--- src/rtl/frame_streamer_pkg.sv ---
// Shared types for the optical-flow pixel stream:
// pixel type, sideband flags and streamer FSM states.
package of_stream_pkg;

  localparam int PIX_W      = 12;
  localparam int FIFO_DEPTH = 4;
  localparam int CREDITS    = 3;

  typedef logic signed [PIX_W-1:0] pixel_t;

  typedef enum logic [1:0] {
    ST_IDLE,
    ST_READ,
    ST_HBLANK,
    ST_DRAIN
  } stream_state_e;

  typedef struct packed {
    logic sof;
    logic eol;
    logic eof;
  } stream_flags_t;

endpackage

--- src/rtl/frame_streamer_if.sv ---
// Valid/ready pixel stream with frame/line sideband.
// master drives pixels, slave returns ready.
interface frame_streamer_if #(
  parameter int DATA_WIDTH = 12
) ();

  logic signed [DATA_WIDTH-1:0] data_out;
  logic                         data_valid;
  logic                         data_ready;
  logic                         sof;
  logic                         eol;
  logic                         eof;

  modport master (
    output data_out,
    output data_valid,
    output sof,
    output eol,
    output eof,
    input  data_ready
  );

  modport slave (
    input  data_out,
    input  data_valid,
    input  sof,
    input  eol,
    input  eof,
    output data_ready
  );

endinterface

--- src/rtl/frame_streamer_fifo.sv ---
// Small synchronous FIFO of pixel + flags entries.
// Head outputs read zero while the FIFO is empty.
module stream_fifo
  import of_stream_pkg::*;
#(
  parameter int DEPTH = FIFO_DEPTH,
  parameter int DW    = PIX_W,
  localparam int CW   = $clog2(DEPTH + 1)
) (
  input  logic                 clk,
  input  logic                 rst_n,
  input  logic                 push,
  input  logic signed [DW-1:0] push_data,
  input  stream_flags_t        push_flags,
  input  logic                 pop,
  output logic signed [DW-1:0] head_data,
  output stream_flags_t        head_flags,
  output logic                 head_valid,
  output logic [CW-1:0]        count
);

  localparam int PW = (DEPTH > 1) ? $clog2(DEPTH) : 1;

  logic [DW-1:0] data_q [DEPTH];
  stream_flags_t flag_q [DEPTH];
  logic [PW-1:0] wr_ptr;
  logic [PW-1:0] rd_ptr;
  logic          do_pop;

  function automatic logic [PW-1:0] inc(
    input logic [PW-1:0] p
  );
    return (p == PW'(DEPTH - 1)) ? '0 : p + 1'b1;
  endfunction

  assign head_valid = (count != '0);
  assign do_pop     = pop & head_valid;
  assign head_data  = head_valid ? data_q[rd_ptr] : '0;
  assign head_flags = head_valid ? flag_q[rd_ptr] : '0;

  always_ff @(posedge clk) begin
    if (!rst_n) begin
      wr_ptr <= '0;
      rd_ptr <= '0;
      count  <= '0;
    end else begin
      if (push) begin
        data_q[wr_ptr] <= push_data;
        flag_q[wr_ptr] <= push_flags;
        wr_ptr         <= inc(wr_ptr);
      end
      if (do_pop) rd_ptr <= inc(rd_ptr);
      case ({push, do_pop})
        2'b10:   count <= count + CW'(1);
        2'b01:   count <= count - CW'(1);
        default: count <= count;
      endcase
    end
  end

endmodule

--- src/rtl/frame_streamer.sv ---
// Raster frame RAM reader emitting a row-major pixel
// stream with sof/eol/eof and credit-limited reads.
module frame_streamer
  import of_stream_pkg::*;
#(
  parameter int WIDTH      = 320,
  parameter int HEIGHT     = 240,
  parameter int DATA_WIDTH = PIX_W,
  parameter int HBLANK     = 0,
  parameter int ADDR_WIDTH = $clog2(WIDTH * HEIGHT)
) (
  input  logic                         clk,
  input  logic                         rst_n,
  input  logic                         start,
  output logic                         busy,
  output logic                         done,
  output logic                         mem_rd_en,
  output logic [ADDR_WIDTH-1:0]        mem_addr,
  input  logic signed [DATA_WIDTH-1:0] mem_rd_data,
  frame_streamer_if.master             strm
);

  localparam int XW = (WIDTH > 1) ? $clog2(WIDTH) : 1;
  localparam int YW = (HEIGHT > 1) ? $clog2(HEIGHT) : 1;
  localparam int CW = $clog2(FIFO_DEPTH + 1);

  stream_state_e           state;
  logic [XW-1:0]           col;
  logic [YW-1:0]           row;
  logic [7:0]              hb_cnt;
  logic [ADDR_WIDTH-1:0]   nxt_addr;
  logic [ADDR_WIDTH-1:0]   last_addr;
  logic                    ret_valid;
  stream_flags_t           ret_flags;
  stream_flags_t           iss_flags;
  stream_flags_t           head_flags;
  logic signed [DATA_WIDTH-1:0] head_data;
  logic [CW-1:0]           fifo_count;
  logic [CW-1:0]           occ;
  logic                    head_valid;
  logic                    pop;
  logic                    last_col;
  logic                    last_row;
  logic                    eof_hs;

  assign last_col = (col == XW'(WIDTH - 1));
  assign last_row = (row == YW'(HEIGHT - 1));

  // credit counts FIFO entries plus the read whose data is returning
  assign occ       = fifo_count + CW'(ret_valid);
  assign mem_rd_en = (state == ST_READ) && (occ < CW'(CREDITS));
  assign mem_addr  = mem_rd_en ? nxt_addr : last_addr;

  assign iss_flags.sof = (col == '0) && (row == '0);
  assign iss_flags.eol = last_col;
  assign iss_flags.eof = last_col && last_row;

  assign pop    = head_valid & strm.data_ready;
  assign eof_hs = pop & head_flags.eof;

  assign strm.data_valid = head_valid;
  assign strm.data_out   = head_data;
  assign strm.sof        = head_flags.sof;
  assign strm.eol        = head_flags.eol;
  assign strm.eof        = head_flags.eof;

  stream_fifo #(
    .DEPTH (FIFO_DEPTH),
    .DW    (DATA_WIDTH)
  ) u_fifo (
    .clk        (clk),
    .rst_n      (rst_n),
    .push       (ret_valid),
    .push_data  (mem_rd_data),
    .push_flags (ret_flags),
    .pop        (pop),
    .head_data  (head_data),
    .head_flags (head_flags),
    .head_valid (head_valid),
    .count      (fifo_count)
  );

  always_ff @(posedge clk) begin
    if (!rst_n) begin
      state     <= ST_IDLE;
      busy      <= 1'b0;
      done      <= 1'b0;
      col       <= '0;
      row       <= '0;
      hb_cnt    <= '0;
      nxt_addr  <= '0;
      last_addr <= '0;
      ret_valid <= 1'b0;
      ret_flags <= '0;
    end else begin
      done      <= 1'b0;
      ret_valid <= mem_rd_en;
      if (mem_rd_en) begin
        ret_flags <= iss_flags;
        last_addr <= nxt_addr;
        nxt_addr  <= nxt_addr + 1'b1;
      end
      case (state)
        ST_IDLE: begin
          if (start) begin
            state    <= ST_READ;
            busy     <= 1'b1;
            col      <= '0;
            row      <= '0;
            nxt_addr <= '0;
          end
        end
        ST_READ: begin
          if (mem_rd_en) begin
            if (!last_col) begin
              col <= col + 1'b1;
            end else begin
              col <= '0;
              if (last_row) begin
                state <= ST_DRAIN;
              end else begin
                row <= row + 1'b1;
                if (HBLANK > 0) begin
                  state  <= ST_HBLANK;
                  hb_cnt <= '0;
                end
              end
            end
          end
        end
        ST_HBLANK: begin
          if (hb_cnt == 8'(HBLANK - 1)) state <= ST_READ;
          else hb_cnt <= hb_cnt + 1'b1;
        end
        ST_DRAIN: begin
          if (eof_hs) begin
            state <= ST_IDLE;
            busy  <= 1'b0;
            done  <= 1'b1;
          end
        end
        default: state <= ST_IDLE;
      endcase
    end
  end

endmodule

--- src/flat_wrapper.sv ---
// flat-port wrapper written by rule: the top's interface ports become plain ports
module frame_streamer_flat import of_stream_pkg::*;
#(
  parameter int WIDTH      = 320,
  parameter int HEIGHT     = 240,
  parameter int DATA_WIDTH = PIX_W,
  parameter int HBLANK     = 0,
  parameter int ADDR_WIDTH = $clog2(WIDTH * HEIGHT)
)
  (clk, rst_n, start, busy, done, mem_rd_en, mem_addr, mem_rd_data, strm_data_out, strm_data_valid, strm_sof, strm_eol, strm_eof, strm_data_ready);
  frame_streamer_if #(.DATA_WIDTH(DATA_WIDTH)) strm_i ();
  input  logic clk;
  input  logic rst_n;
  input  logic start;
  output logic busy;
  output logic done;
  output logic mem_rd_en;
  output logic [ADDR_WIDTH-1:0] mem_addr;
  input  logic signed [DATA_WIDTH-1:0] mem_rd_data;
  output wire logic [$bits(strm_i.data_out)-1:0] strm_data_out;
  output wire logic [$bits(strm_i.data_valid)-1:0] strm_data_valid;
  output wire logic [$bits(strm_i.sof)-1:0] strm_sof;
  output wire logic [$bits(strm_i.eol)-1:0] strm_eol;
  output wire logic [$bits(strm_i.eof)-1:0] strm_eof;
  input wire logic [$bits(strm_i.data_ready)-1:0] strm_data_ready;
  assign strm_data_out = strm_i.data_out;
  assign strm_data_valid = strm_i.data_valid;
  assign strm_sof = strm_i.sof;
  assign strm_eol = strm_i.eol;
  assign strm_eof = strm_i.eof;
  assign strm_i.data_ready = strm_data_ready;
  frame_streamer #(.WIDTH(WIDTH), .HEIGHT(HEIGHT), .DATA_WIDTH(DATA_WIDTH), .HBLANK(HBLANK), .ADDR_WIDTH(ADDR_WIDTH)) u_core (.clk(clk), .rst_n(rst_n), .start(start), .busy(busy), .done(done), .mem_rd_en(mem_rd_en), .mem_addr(mem_addr), .mem_rd_data(mem_rd_data), .strm(strm_i));
endmodule
--- config.mk ---
export PLATFORM = ihp-sg13g2
export DESIGN_NAME = frame_streamer_flat
export DESIGN_NICKNAME = d
export VERILOG_FILES = /design/src/rtl/frame_streamer_pkg.sv /design/src/rtl/frame_streamer_if.sv /design/src/rtl/frame_streamer_fifo.sv /design/src/rtl/frame_streamer.sv /design/src/flat_wrapper.sv
export SDC_FILE = /design/constraint.sdc
export NUM_CORES = 1
export LEC_CHECK = 0
export BUFFER_PORTS_ARGS = -buffer_cell sg13g2_buf_2
export CORE_AREA = 20 20 164 167
export CTS_CLUSTER_SIZE = 8
export DETAILED_ROUTE_END_ITERATION = 8
export DIE_AREA = 0 0 184 187
export GPL_TIMING_DRIVEN = 0
export PLACE_DENSITY_LB_ADDON = 0.25
export SLEW_MARGIN = 5
export SYNTH_ARGS = -nofsm -noshare
export SYNTH_HDL_FRONTEND = slang
export SYNTH_SLANG_ARGS = --single-unit
--- constraint.sdc ---
create_clock -name clk -period 2.46 [get_ports clk]
set_clock_uncertainty 0.15 [all_clocks]
set_input_delay 0.123 -clock clk [delete_from_list [all_inputs] [get_ports clk]]
set_output_delay 0.123 -clock clk [all_outputs]
set_load 0.005 [all_outputs]
==> results.py, run 1 <==
metrics = {
    "finish": {
        "final_util_pct": 75.94,
        "diodes": 0,
        "multi_input_area_um2": 4988,
        "num-nets-final": 886,
        "drive_gt1_share_pct": 15.87,
        "synthToLayoutAreaGrowth_pct": 27.80,
        "stdcell_count": 876,
        "fill_cells": 818,
        "seq_area_um2": 6662,
    },
    "synth": {
        "synth_comb_area_leader": "multiplexers",
        "yosysSeqAreaShare_pct": 54.39,
        "ys.flop_type": "dfrbpq_1",
        "synth-warning-count": 1,
        "synth-compound-area-share_pct": 4.813,
        "synth_xor_area_share_pct": 2.607,
        "synth_top_area_share_pct": 54.39,
        "synth.area.mux_share_pct": 17.11,
        "synth.area.top_cells": "dfrbpq_1 (54%), mux2_1 (12%), mux4_1 (4.7%)",
        "syn_area_um2": 12250,
        "yosysTopAreaCell": "dfrbpq_1",
        "synthCells": 594,
        "synth_simple_gate_area_share_pct": 16.19,
        "ys_ff_latch": 136,
        "synth_area_per_cell_um2": 20.62,
        "synthDistinctLibCells": 38,
    },
    "sta": {
        "fmax_mhz": 445.0,
        "finalSetupTns_ps": 0,
        "timing.final.ws_setup_ps": 212.6,
        "relSlewSlack_pct": 82.40,
        "finalSetupViolations": 0,
        "drv_fanout": 1,
        "fin_crit_sh_pct": 91.36,
        "worstMarginPinSlew_ps": 441.3,
        "period_needed_ps": 2247,
        "slew_violations": 0,
        "hold_viol": 0,
        "rsz0062_at_grt": "false",
    },
    "critical_path": {
        "cp_cell_sequence": "buf_8 > buf_1 > o21ai_1 > a21oi_2 > nor2_2 > buf_8 > buf_1 > mux2_1 > buf_2",
        "worstSetupPathType": "register to output port",
        "critPathSlowestCell": "mux2_1",
        "slowest_delay_ps": 230,
        "cp.arrival_ps": 1970,
        "worstSetupEndpointType": "output port",
        "critPathMaxFanout": 8,
        "path_delay_family": "buffers and inverters",
        "worst-path-buf-inv": 5,
        "critPathLaunchType": "register",
        "cp.required_ps": 2190,
    },
    "cts": {
        "htree_levels": 5,
        "clock-root-buffer": "buf_8",
        "clk_pin_slew_ps": 20,
        "cts_tree": "built",
        "cts_inserted_buffers": 49,
        "clock-sinks": 136,
        "clk_latency_ps": 360,
        "clock_path_buffers": 3,
        "cts_resized": 0,
    },
    "grt": {
        "grt_overflow": 0,
        "grt_pass1_vias": 5245,
        "grt_pass1_wl_um": 35500,
        "grt.total_usage_pct": 9.006,
        "antenna_found_initial": 0,
        "grt_max_degree": 17,
    },
    "route": {
        "metal4_length_um": 886,
        "ant_nets": 0,
        "viasPerCell": 5.737,
        "drt_iter0_drc": 248,
        "drtPass1Iterations": 4,
        "detail_route.wl_per_cell_um": 25.49,
        "vias": 5026,
        "drc": 0,
        "routed_wl_um": 22330,
        "metal3WireLength_um": 8401,
        "drt-metal2-wl_um": 13040,
        "highest_layer": "Metal4",
    },
    "floorplanning": {
        "rows": 38,
        "io-pin-count": 52,
        "num_tap_cells": 0,
        "initial_core_util_pct": 59.42,
        "dieWidth_um": 184,
        "die_h_um": 187,
        "core_um2": 20620,
        "die_area_um2": 34410,
    },
    "power": {
        "pwr-share-clk_pct": 42.6,
        "internal-power_mw": 5.369,
        "p_per_area_nw_per_um2": 408.6,
        "power.switching_mw": 1.028,
        "p_leak_nw": 430.4,
        "p_seq_share_pct": 50.4,
        "swShare_pct": 16.06,
        "p_comb_share_pct": 7.0,
        "ir_worst_vdd_v": 0.005907,
    },
    "min_path": {
        "hp-class": "register to register",
    },
    "place": {
        "port_buffers": 49,
        "gp_congestion": 0.4821,
        "dp_worst_setup_slack_ps": 512.0,
        "dp_hpwl_um": 15990,
        "place_inst": 802,
    },
    "outcome": {
        "failed_checks": "max-fanout violations",
        "status": "finished, violations left",
    },
    "flow_run": {
        "cap_violations": 0,
    },
}
==> path summary, 6_finish.rpt <==
check / depth (start not counted) / endpoint / slack [ps] / startpoint
worst max-delay path: 9 / mem_addr[6] / 210 / u_core.ret_valid$_SDFF_PN0_
worst max register to register: 10 / u_core.col[6]$_SDFFE_PN0P_ / 540 / u_core.ret_valid$_SDFF_PN0_
worst min-delay path: 2 / u_core.hb_cnt[7]$_SDFFE_PN0P_ / 160 / u_core.hb_cnt[7]$_SDFFE_PN0P_
worst min register to register: 2 / u_core.hb_cnt[7]$_SDFFE_PN0P_ / 160 / u_core.hb_cnt[7]$_SDFFE_PN0P_
==> registers in the layout, summed over array words and instances (netlist names), 3 cells and up, named ones only <==
signal and count:
u_core.nxt_addr 17, u_core.col 9, u_core.hb_cnt 8, u_core.row 8, u_core.ret_flags 3, u_core.u_fifo.count 3, u_core.u_fifo.flag_q 12, u_core.last_addr 17
u_core.u_fifo.data_q 48
==> power groups by stage <==
stage | registers (mW) | logic [mW] | clock network (mW)
floorplan | 3.23 | 0.317 | 0
global placement | 3.24 | 0.400 | 0
detailed placement | 3.25 | 0.423 | 0
CTS | 3.23 | 0.444 | 2.74
global route | 3.23 | 0.486 | 2.86
finish | 3.23 | 0.448 | 2.72
==> cells by family after synthesis <==
group	count (synthesis)
AOI/OAI and AO/OA	60
DFF	136
muxes	99
buffers and inverters	64
and+or+nand+nor	212
xor gates and xnor gates	22
other	1
==> layout by cell type, fill, tap and decap left out, types with 8 or more instances in the layout <==
| master | Yosys | routed |
|---|---|---|
| dfrbpq_1 | 136 | 136 |
| tiehi | 1 | 136 |
| mux2_1 | 84 | 84 |
| buf_2 | 18 | 67 |
| nor2_1 | 45 | 45 |
| buf_1 | 17 | 43 |
| buf_8 | 6 | 39 |
| inv_1 | 18 | 26 |
| o21ai_1 | 26 | 26 |
| and2_1 | 26 | 26 |
| nand2_1 | 23 | 23 |
| nand3_1 | 22 | 22 |
| nor2b_1 | 21 | 21 |
| a21oi_1 | 21 | 21 |
| nor3_1 | 19 | 19 |
| buf_16 | 0 | 16 |
| mux4_1 | 15 | 15 |
| xnor2_1 | 15 | 15 |
| dlygate4sd3_1 | 0 | 15 |
| nand4_1 | 13 | 13 |
| nor4_1 | 8 | 8 |
==> synthesized netlist by cell type (2+ instances only) <==
cell type  count
dfrbpq_1     136
mux2_1        84
nor2_1        45
and2_1        26
o21ai_1       26
nand2_1       23
nand3_1       22
a21oi_1       21
nor2b_1       21
nor3_1        19
buf_2         18
inv_1         18
buf_1         17
mux4_1        15
xnor2_1       15
nand4_1       13
nor4_1         8
and4_1         7
xor2_1         7
a21o_1         6
buf_8          6
or3_1          6
a22oi_1        4
and3_1         4
buf_4          4
nor3_2         4
nor2_2         3
and4_2         2
nand2b_1       2
nand3b_1       2
or2_1          2
or4_1          2
==> cell type report <==
class	instances	area share, %
Inverter	19	0.6722
Clock buffer	49	9.608
Timing Repair Buffer	90	5.610
Tie cell	136	6.305
Sequential cell	136	42.56
Buffer	45	3.106
Clock inverter	8	0.2782
Multi-Input combinational cell	393	31.86
==> what timing repair did <==
item / 4_1_cts / 5_1_grt
setup buffers: 0 / 2
endpoints found under the hold margin: 62 / 0
endpoints found under the setup margin: 0 / 12
hold buffers: 15 / 0
==> metrics by stage <==
step	hold slack, ps	power (mW)	cell area (µm²)
final	163.3	6.397	15650
after CTS	166.4	6.412	15640
after global placement	134.1	3.641	13670
after global routing	171.3	6.576	15650
after floorplan	102.2	3.549	13230
after detailed placement	157.1	3.672	13850
==> worst min-delay path, cell delays in order, from the launching register on <==
cell	delay [ps]
dfrbpq_1	180
a21oi_1	60
nor2_1	40
==> metal layers <==
layer / vias to the layer above / global-route usage (%)
Metal4: 0 / 0.3228
Metal1: 2637 / -
Metal5: - / 0
Metal2: 2244 / 25.69
Metal3: 145 / 11.89
(Power assumes the default switching activity.)
==> run 2, diff against run 1 <==
ABC_AREA = 1   (was not set)
CORE_AREA = 20 20 161 164   (was 20 20 164 167)
DIE_AREA = 0 0 181 184   (was 0 0 184 187)
==> results.py, run 2 <==
metrics = {
    "critical_path": {
        "cp.arrival_ps": 1930,
        "slowest_delay_ps": 230,
        "worstSetupPathType": "register to output port",
        "r2r-start": "u_core.state[0]$_SDFFE_PN0P_",
        "critPathSlowestCell": "dfrbpq_1",
        "worstSetupEndpointType": "output port",
        "rrSetupSlack_ps": 480,
        "cp.required_ps": 2190,
        "cp_cell_sequence": "nor2_1 > nor2b_1 > nand2_1 > nand3_1 > buf_4 > buf_1 > buf_1 > buf_1 > buf_2 > nand2_1 > nand2_1 > buf_2",
        "regToRegEndpoint": "u_core.row[7]$_SDFFE_PN0P_",
        "critPathLaunchType": "register",
        "reg2reg_depth": 15,
        "critPathMaxFanout": 8,
    },
    "grt": {
        "grt.total_usage_pct": 9.946,
        "grt_pass1_wl_um": 37790,
        "grt_pass1_vias": 5724,
        "grt_overflow": 0,
        "grt_max_degree": 17,
        "antenna_found_initial": 0,
    },
    "place": {
        "port_buffers": 51,
        "dp_hpwl_um": 17450,
        "place_inst": 991,
        "gp_congestion": 0.5229,
    },
    "finish": {
        "multi_input_area_um2": 4246,
        "seq_area_um2": 6662,
        "drive_gt1_share_pct": 10.82,
        "fill_cells": 822,
        "largest_register": "u_core.u_fifo.data_q",
        "synthToLayoutAreaGrowth_pct": 29.63,
        "diodes": 0,
        "final_cell_mix": "dfrbpq_1 (136), tiehi (136), inv_1 (107)",
        "stdcell_count": 1063,
        "num-nets-final": 1073,
        "largest_reg_flops": 48,
        "reg.largest.list": "u_core.u_fifo.data_q (48), u_core.last_addr (17), u_core.nxt_addr (17)",
        "final_util_pct": 77.48,
    },
    "synth": {
        "synthCells": 771,
        "synth_xor_area_share_pct": 0.3704,
        "synth.area.mux_share_pct": 0,
        "ys_top_cells_by_count": "dfrbpq_1 (136), nor2_1 (101), inv_1 (99)",
        "synthDistinctLibCells": 28,
        "synth.area.top_cells": "dfrbpq_1 (57%), a21oi_1 (6.4%), nor2_1 (6.2%)",
        "synth_simple_gate_area_share_pct": 23.24,
        "synth-compound-area-share_pct": 12.50,
        "synth_top_area_share_pct": 56.67,
        "synth_comb_area_leader": "simple AND/OR/NAND/NOR gates",
        "ys.flop_type": "dfrbpq_1",
        "ys_ff_latch": 136,
        "synth-warning-count": 1,
        "yosysTopAreaCell": "dfrbpq_1",
        "syn_area_um2": 11760,
        "yosysSeqAreaShare_pct": 56.67,
        "synth.most_common_cell": "dfrbpq_1",
        "synth_area_per_cell_um2": 15.25,
    },
    "route": {
        "drc": 0,
        "routed_wl_um": 24280,
        "drtPass1Iterations": 5,
        "viasPerCell": 5.473,
        "ant_nets": 0,
        "drt-metal2-wl_um": 13010,
        "detail_route.wl_per_cell_um": 22.84,
        "vias": 5818,
        "metal4_length_um": 1924,
        "metal3WireLength_um": 9336,
        "drt_iter0_drc": 466,
    },
    "sta": {
        "fmax_mhz": 454.1,
        "hold_viol": 0,
        "relSlewSlack_pct": 85.32,
        "slew_violations": 0,
        "rsz0062_at_grt": "false",
        "period_needed_ps": 2202,
        "finalSetupViolations": 0,
        "drv_fanout": 1,
        "worstMarginPinSlew_ps": 368.1,
        "finalSetupTns_ps": 0,
        "fin_crit_sh_pct": 89.52,
    },
    "floorplanning": {
        "dieWidth_um": 181,
        "die_h_um": 184,
        "die_area_um2": 33300,
        "initial_core_util_pct": 59.77,
        "core_um2": 19670,
        "io-pin-count": 52,
        "rows": 37,
        "num_tap_cells": 0,
    },
    "cts": {
        "clk_latency_ps": 360,
        "clock_path_buffers": 3,
        "clock-root-buffer": "buf_8",
        "clock-sinks": 136,
        "cts_tree": "built",
        "htree_levels": 5,
        "cts_inserted_buffers": 49,
        "clk_pin_slew_ps": 20,
    },
    "outcome": {
        "status": "finished, violations left",
        "failed_checks": "max-fanout violations",
    },
    "power": {
        "p_leak_nw": 383.1,
        "totalPowerFinal_mw": 7.720,
        "p_per_area_nw_per_um2": 506.5,
        "ir_worst_vdd_v": 0.005982,
    },
    "flow_run": {
        "cap_violations": 0,
    },
    "min_path": {
        "min_to": "u_core.u_fifo.data_q[0][0]$_DFFE_PP_",
        "hp-class": "register to register",
        "min_from": "u_core.u_fifo.data_q[0][0]$_DFFE_PP_",
        "hold_path_depth": 2,
    },
}
## run 2: changes by cell type after synthesis, sizes merged, moves of 20 or more
cell    before  now
and2        26    6
inv         19  101
nor2        48  104
nand2b       2   29
o21ai       26   75
mux2        84    0
nand2       23   98
a21oi       22   83
## run 2: kinds of logic after synthesis
| group | after synthesis |
|---|---|
| simple gates | 333 |
| compound gates | 161 |
| buf+inv | 137 |
| flops | 136 |
| xor+xnor | 3 |
| other cells | 1 |
## run 2: report_power, final
part / switching (mW) / internal, mW
Combinational: 0.864 / 0.521
Sequential: 0.126 / 3.46
Clock: 0.819 / 1.93
## run 2: metal layers
layer	share of wire (%)	up-vias	GRT usage, %
Metal5	0.058	-	0
Metal4	7.9	2	1.359
Metal3	38	198	13.48
Metal2	54	2572	26.84
Metal1	-	3046	-
## run 2: layout make-up
cell class                 count  area share (%)
clock inverter                 8          0.2857
multi-input combinational    497           27.86
buffer                        36           1.821
tie                          136           6.476
timing repair buffer         100           6.274
clock buffer                  49           9.869
sequential                   136           43.71
inverter                     101           3.702
## run 2: worst max path at each step
stage	to	cells after the start	startpoint
after floorplan	u_core.row[7]$_SDFFE_PN0P_	14	u_core.u_fifo.count[0]$_SDFFE_PN0P_
after global placement	u_core.row[7]$_SDFFE_PN0P_	14	u_core.state[0]$_SDFFE_PN0P_
after detailed placement	u_core.nxt_addr[6]$_SDFF_PN0_	10	rst_n
after CTS	mem_addr[8]	12	u_core.ret_valid$_SDFF_PN0_
after global routing	mem_addr[8]	12	u_core.u_fifo.count[0]$_SDFFE_PN0P_
final	mem_addr[0]	12	u_core.ret_valid$_SDFF_PN0_
## run 2: what timing repair did
| action | 4_1_cts | 5_1_grt |
|---|---|---|
| endpoints found under the setup margin | 0 | 2 |
| hold endpoints to repair | 55 | 0 |
| setup buffers | 0 | 0 |
| hold buffers | 15 | 0 |
| resized for setup | 0 | 1 |
## run 2: worst max-delay path: cells and delay by family (launching register included)
kind,cells,cell delay (ps)
and+or+nand+nor,6,450
buffers and inverters,6,900
DFF,1,230
## run 2: per-stage QoR
step,setup slack (ps),instance area (µm²),hold slack [ps]
6_report,257.8,15240,134.1
2_1_floorplan,992.1,12740,72.39
5_1_grt,53.34,15240,146.9
4_1_cts,133.6,15240,137.6
3_3_place_gp,687.5,13200,124.7
3_5_place_dp,449.8,13450,129.0
==> run 3, diff against run 2 <==
clock period = 2.85 ns   (was 2.46 ns; I/O delays follow)
==> results.py, run 3 (synthesis results as in run 2) <==
metrics = {
    "cts": {
        "cts_inserted_buffers": 49,
        "clock-sinks": 136,
        "clk_pin_slew_ps": 20,
        "clock-root-buffer": "buf_8",
        "htree_levels": 5,
        "cts_tree": "built",
        "clock_path_buffers": 3,
        "clk_latency_ps": 360,
    },
    "critical_path": {
        "crit_path_frequent_cell": "buf_1",
        "regToRegEndpoint": "u_core.row[7]$_SDFFE_PN0P_",
        "worstSetupEndpointType": "output port",
        "cp_cell_sequence": "nor2_1 > nor2b_1 > nand2_1 > nand3_1 > buf_4 > buf_1 > buf_1 > buf_1 > buf_1 > nand2_1 > nand2_1 > buf_2",
        "cp.arrival_ps": 2010,
        "r2r-start": "u_core.state[0]$_SDFFE_PN0P_",
        "slowest_delay_ps": 230,
        "reg2reg_depth": 15,
        "critPathLaunchType": "register",
        "critPathSlowestCell": "dfrbpq_1",
        "worstSetupPathType": "register to output port",
        "critPathMaxFanout": 8,
        "cp.required_ps": 2560,
        "rrSetupSlack_ps": 870,
    },
    "finish": {
        "fill_cells": 823,
        "final_cell_mix": "dfrbpq_1 (136), tiehi (136), inv_1 (107)",
        "final_util_pct": 77.47,
        "reg.largest.list": "u_core.u_fifo.data_q (48), u_core.last_addr (17), u_core.nxt_addr (17)",
        "largest_register": "u_core.u_fifo.data_q",
        "synthToLayoutAreaGrowth_pct": 29.61,
        "largest_reg_flops": 48,
        "drive_gt1_share_pct": 10.72,
        "num-nets-final": 1073,
        "diodes": 0,
    },
    "place": {
        "gp_congestion": 0.5229,
        "dp_hpwl_um": 17450,
        "port_buffers": 51,
    },
    "outcome": {
        "status": "finished, violations left",
        "failed_checks": "max-fanout violations",
    },
    "floorplanning": {
        "io-pin-count": 52,
        "initial_core_util_pct": 59.77,
        "die_h_um": 184,
        "rows": 37,
        "die_area_um2": 33300,
        "dieWidth_um": 181,
        "core_um2": 19670,
        "num_tap_cells": 0,
    },
    "route": {
        "ant_nets": 0,
        "drc": 0,
        "drt_iter0_drc": 466,
        "detail_route.wl_per_cell_um": 22.84,
        "viasPerCell": 5.484,
        "vias": 5830,
        "drtPass1Iterations": 5,
        "routed_wl_um": 24280,
    },
    "min_path": {
        "hp-class": "register to register",
        "min_from": "u_core.u_fifo.data_q[0][0]$_DFFE_PP_",
        "hold_path_depth": 2,
        "min_to": "u_core.u_fifo.data_q[0][0]$_DFFE_PP_",
    },
    "power": {
        "ir_worst_vdd_v": 0.005174,
        "p_leak_nw": 383.0,
        "totalPowerFinal_mw": 6.662,
        "p_per_area_nw_per_um2": 437.2,
    },
    "sta": {
        "fmax_mhz": 434.7,
        "relSlewSlack_pct": 85.16,
        "period_needed_ps": 2300,
        "rsz0062_at_grt": "false",
        "drv_fanout": 1,
        "finalSetupTns_ps": 0,
        "slew_violations": 0,
        "finalSetupViolations": 0,
        "worstMarginPinSlew_ps": 372.1,
        "fin_crit_sh_pct": 80.71,
        "hold_viol": 0,
    },
    "grt": {
        "grt_overflow": 0,
        "grt.total_usage_pct": 9.946,
        "grt_pass1_vias": 5724,
        "grt_pass1_wl_um": 37790,
        "grt_max_degree": 17,
        "antenna_found_initial": 0,
    },
    "flow_run": {
        "cap_violations": 0,
    },
}
-- run 3: through the flow --
step	setup WS, ps	instances	instance area [µm²]	hold slack [ps]
5_1_grt	328.7	1063	15240	148.0
3_5_place_dp	820.3	991	13450	129.0
2_1_floorplan	1382	906	12740	91.89
3_3_place_gp	1078	957	13200	124.7
6_report	549.7	1063	15240	134.1
4_1_cts	504.1	1063	15240	137.6
-- run 3: timing repair --
action,4_1_cts,5_1_grt
hold buffers,15,0
hold endpoints to repair,53,0
setup buffers,0,0
gates resized for setup,0,0
-- run 3: report_power, final --
part | internal (mW) | switching (mW) | total (mW)
sequential | 2.98 | 0.109 | 3.09
clock | 1.67 | 0.708 | 2.38
combinational | 0.448 | 0.745 | 1.19
-- run 3: cell type report --
| cell class | count | area, µm² | area share (%) |
|---|---|---|---|
| clock inverter | 8 | 43.55 | 0.2857 |
| clock buffer | 49 | 1504 | 9.870 |
| timing repair buffer | 100 | 954.4 | 6.263 |
| inverter | 101 | 564.3 | 3.703 |
| sequential | 136 | 6662 | 43.72 |
| tie | 136 | 987.0 | 6.477 |
| multi-input combinational | 497 | 4246 | 27.86 |
| buffer | 36 | 277.6 | 1.822 |
-- run 3: per-layer routing --
| metal | global-route usage (%) | vias to the layer above | wire (µm) |
|---|---|---|---|
| Metal1 | - | 3046 | - |
| Metal2 | 26.84 | 2583 | 13080 |
| Metal3 | 13.48 | 199 | 9322 |
| Metal4 | 1.359 | 2 | 1862 |
| Metal5 | 0 | - | 14 |
-- run 3: how the worst max path moves through the flow --
stage	startpoint	endpoint	cells after the start
CTS	u_core.ret_valid$_SDFF_PN0_	mem_addr[8]	12
floorplan	u_core.u_fifo.count[0]$_SDFFE_PN0P_	u_core.row[7]$_SDFFE_PN0P_	14
global route	u_core.u_fifo.count[0]$_SDFFE_PN0P_	mem_addr[8]	12
global placement	u_core.state[0]$_SDFFE_PN0P_	u_core.row[7]$_SDFFE_PN0P_	14
finish	u_core.ret_valid$_SDFF_PN0_	mem_addr[0]	12
detailed placement	rst_n	u_core.nxt_addr[6]$_SDFF_PN0_	10
-- run 3: critical path: cells and delay by family (launching register included) --
family | cells | cell delay (ps)
buffers and inverters | 6 | 940
AND/OR/NAND/NOR | 6 | 490
flip-flops | 1 | 230
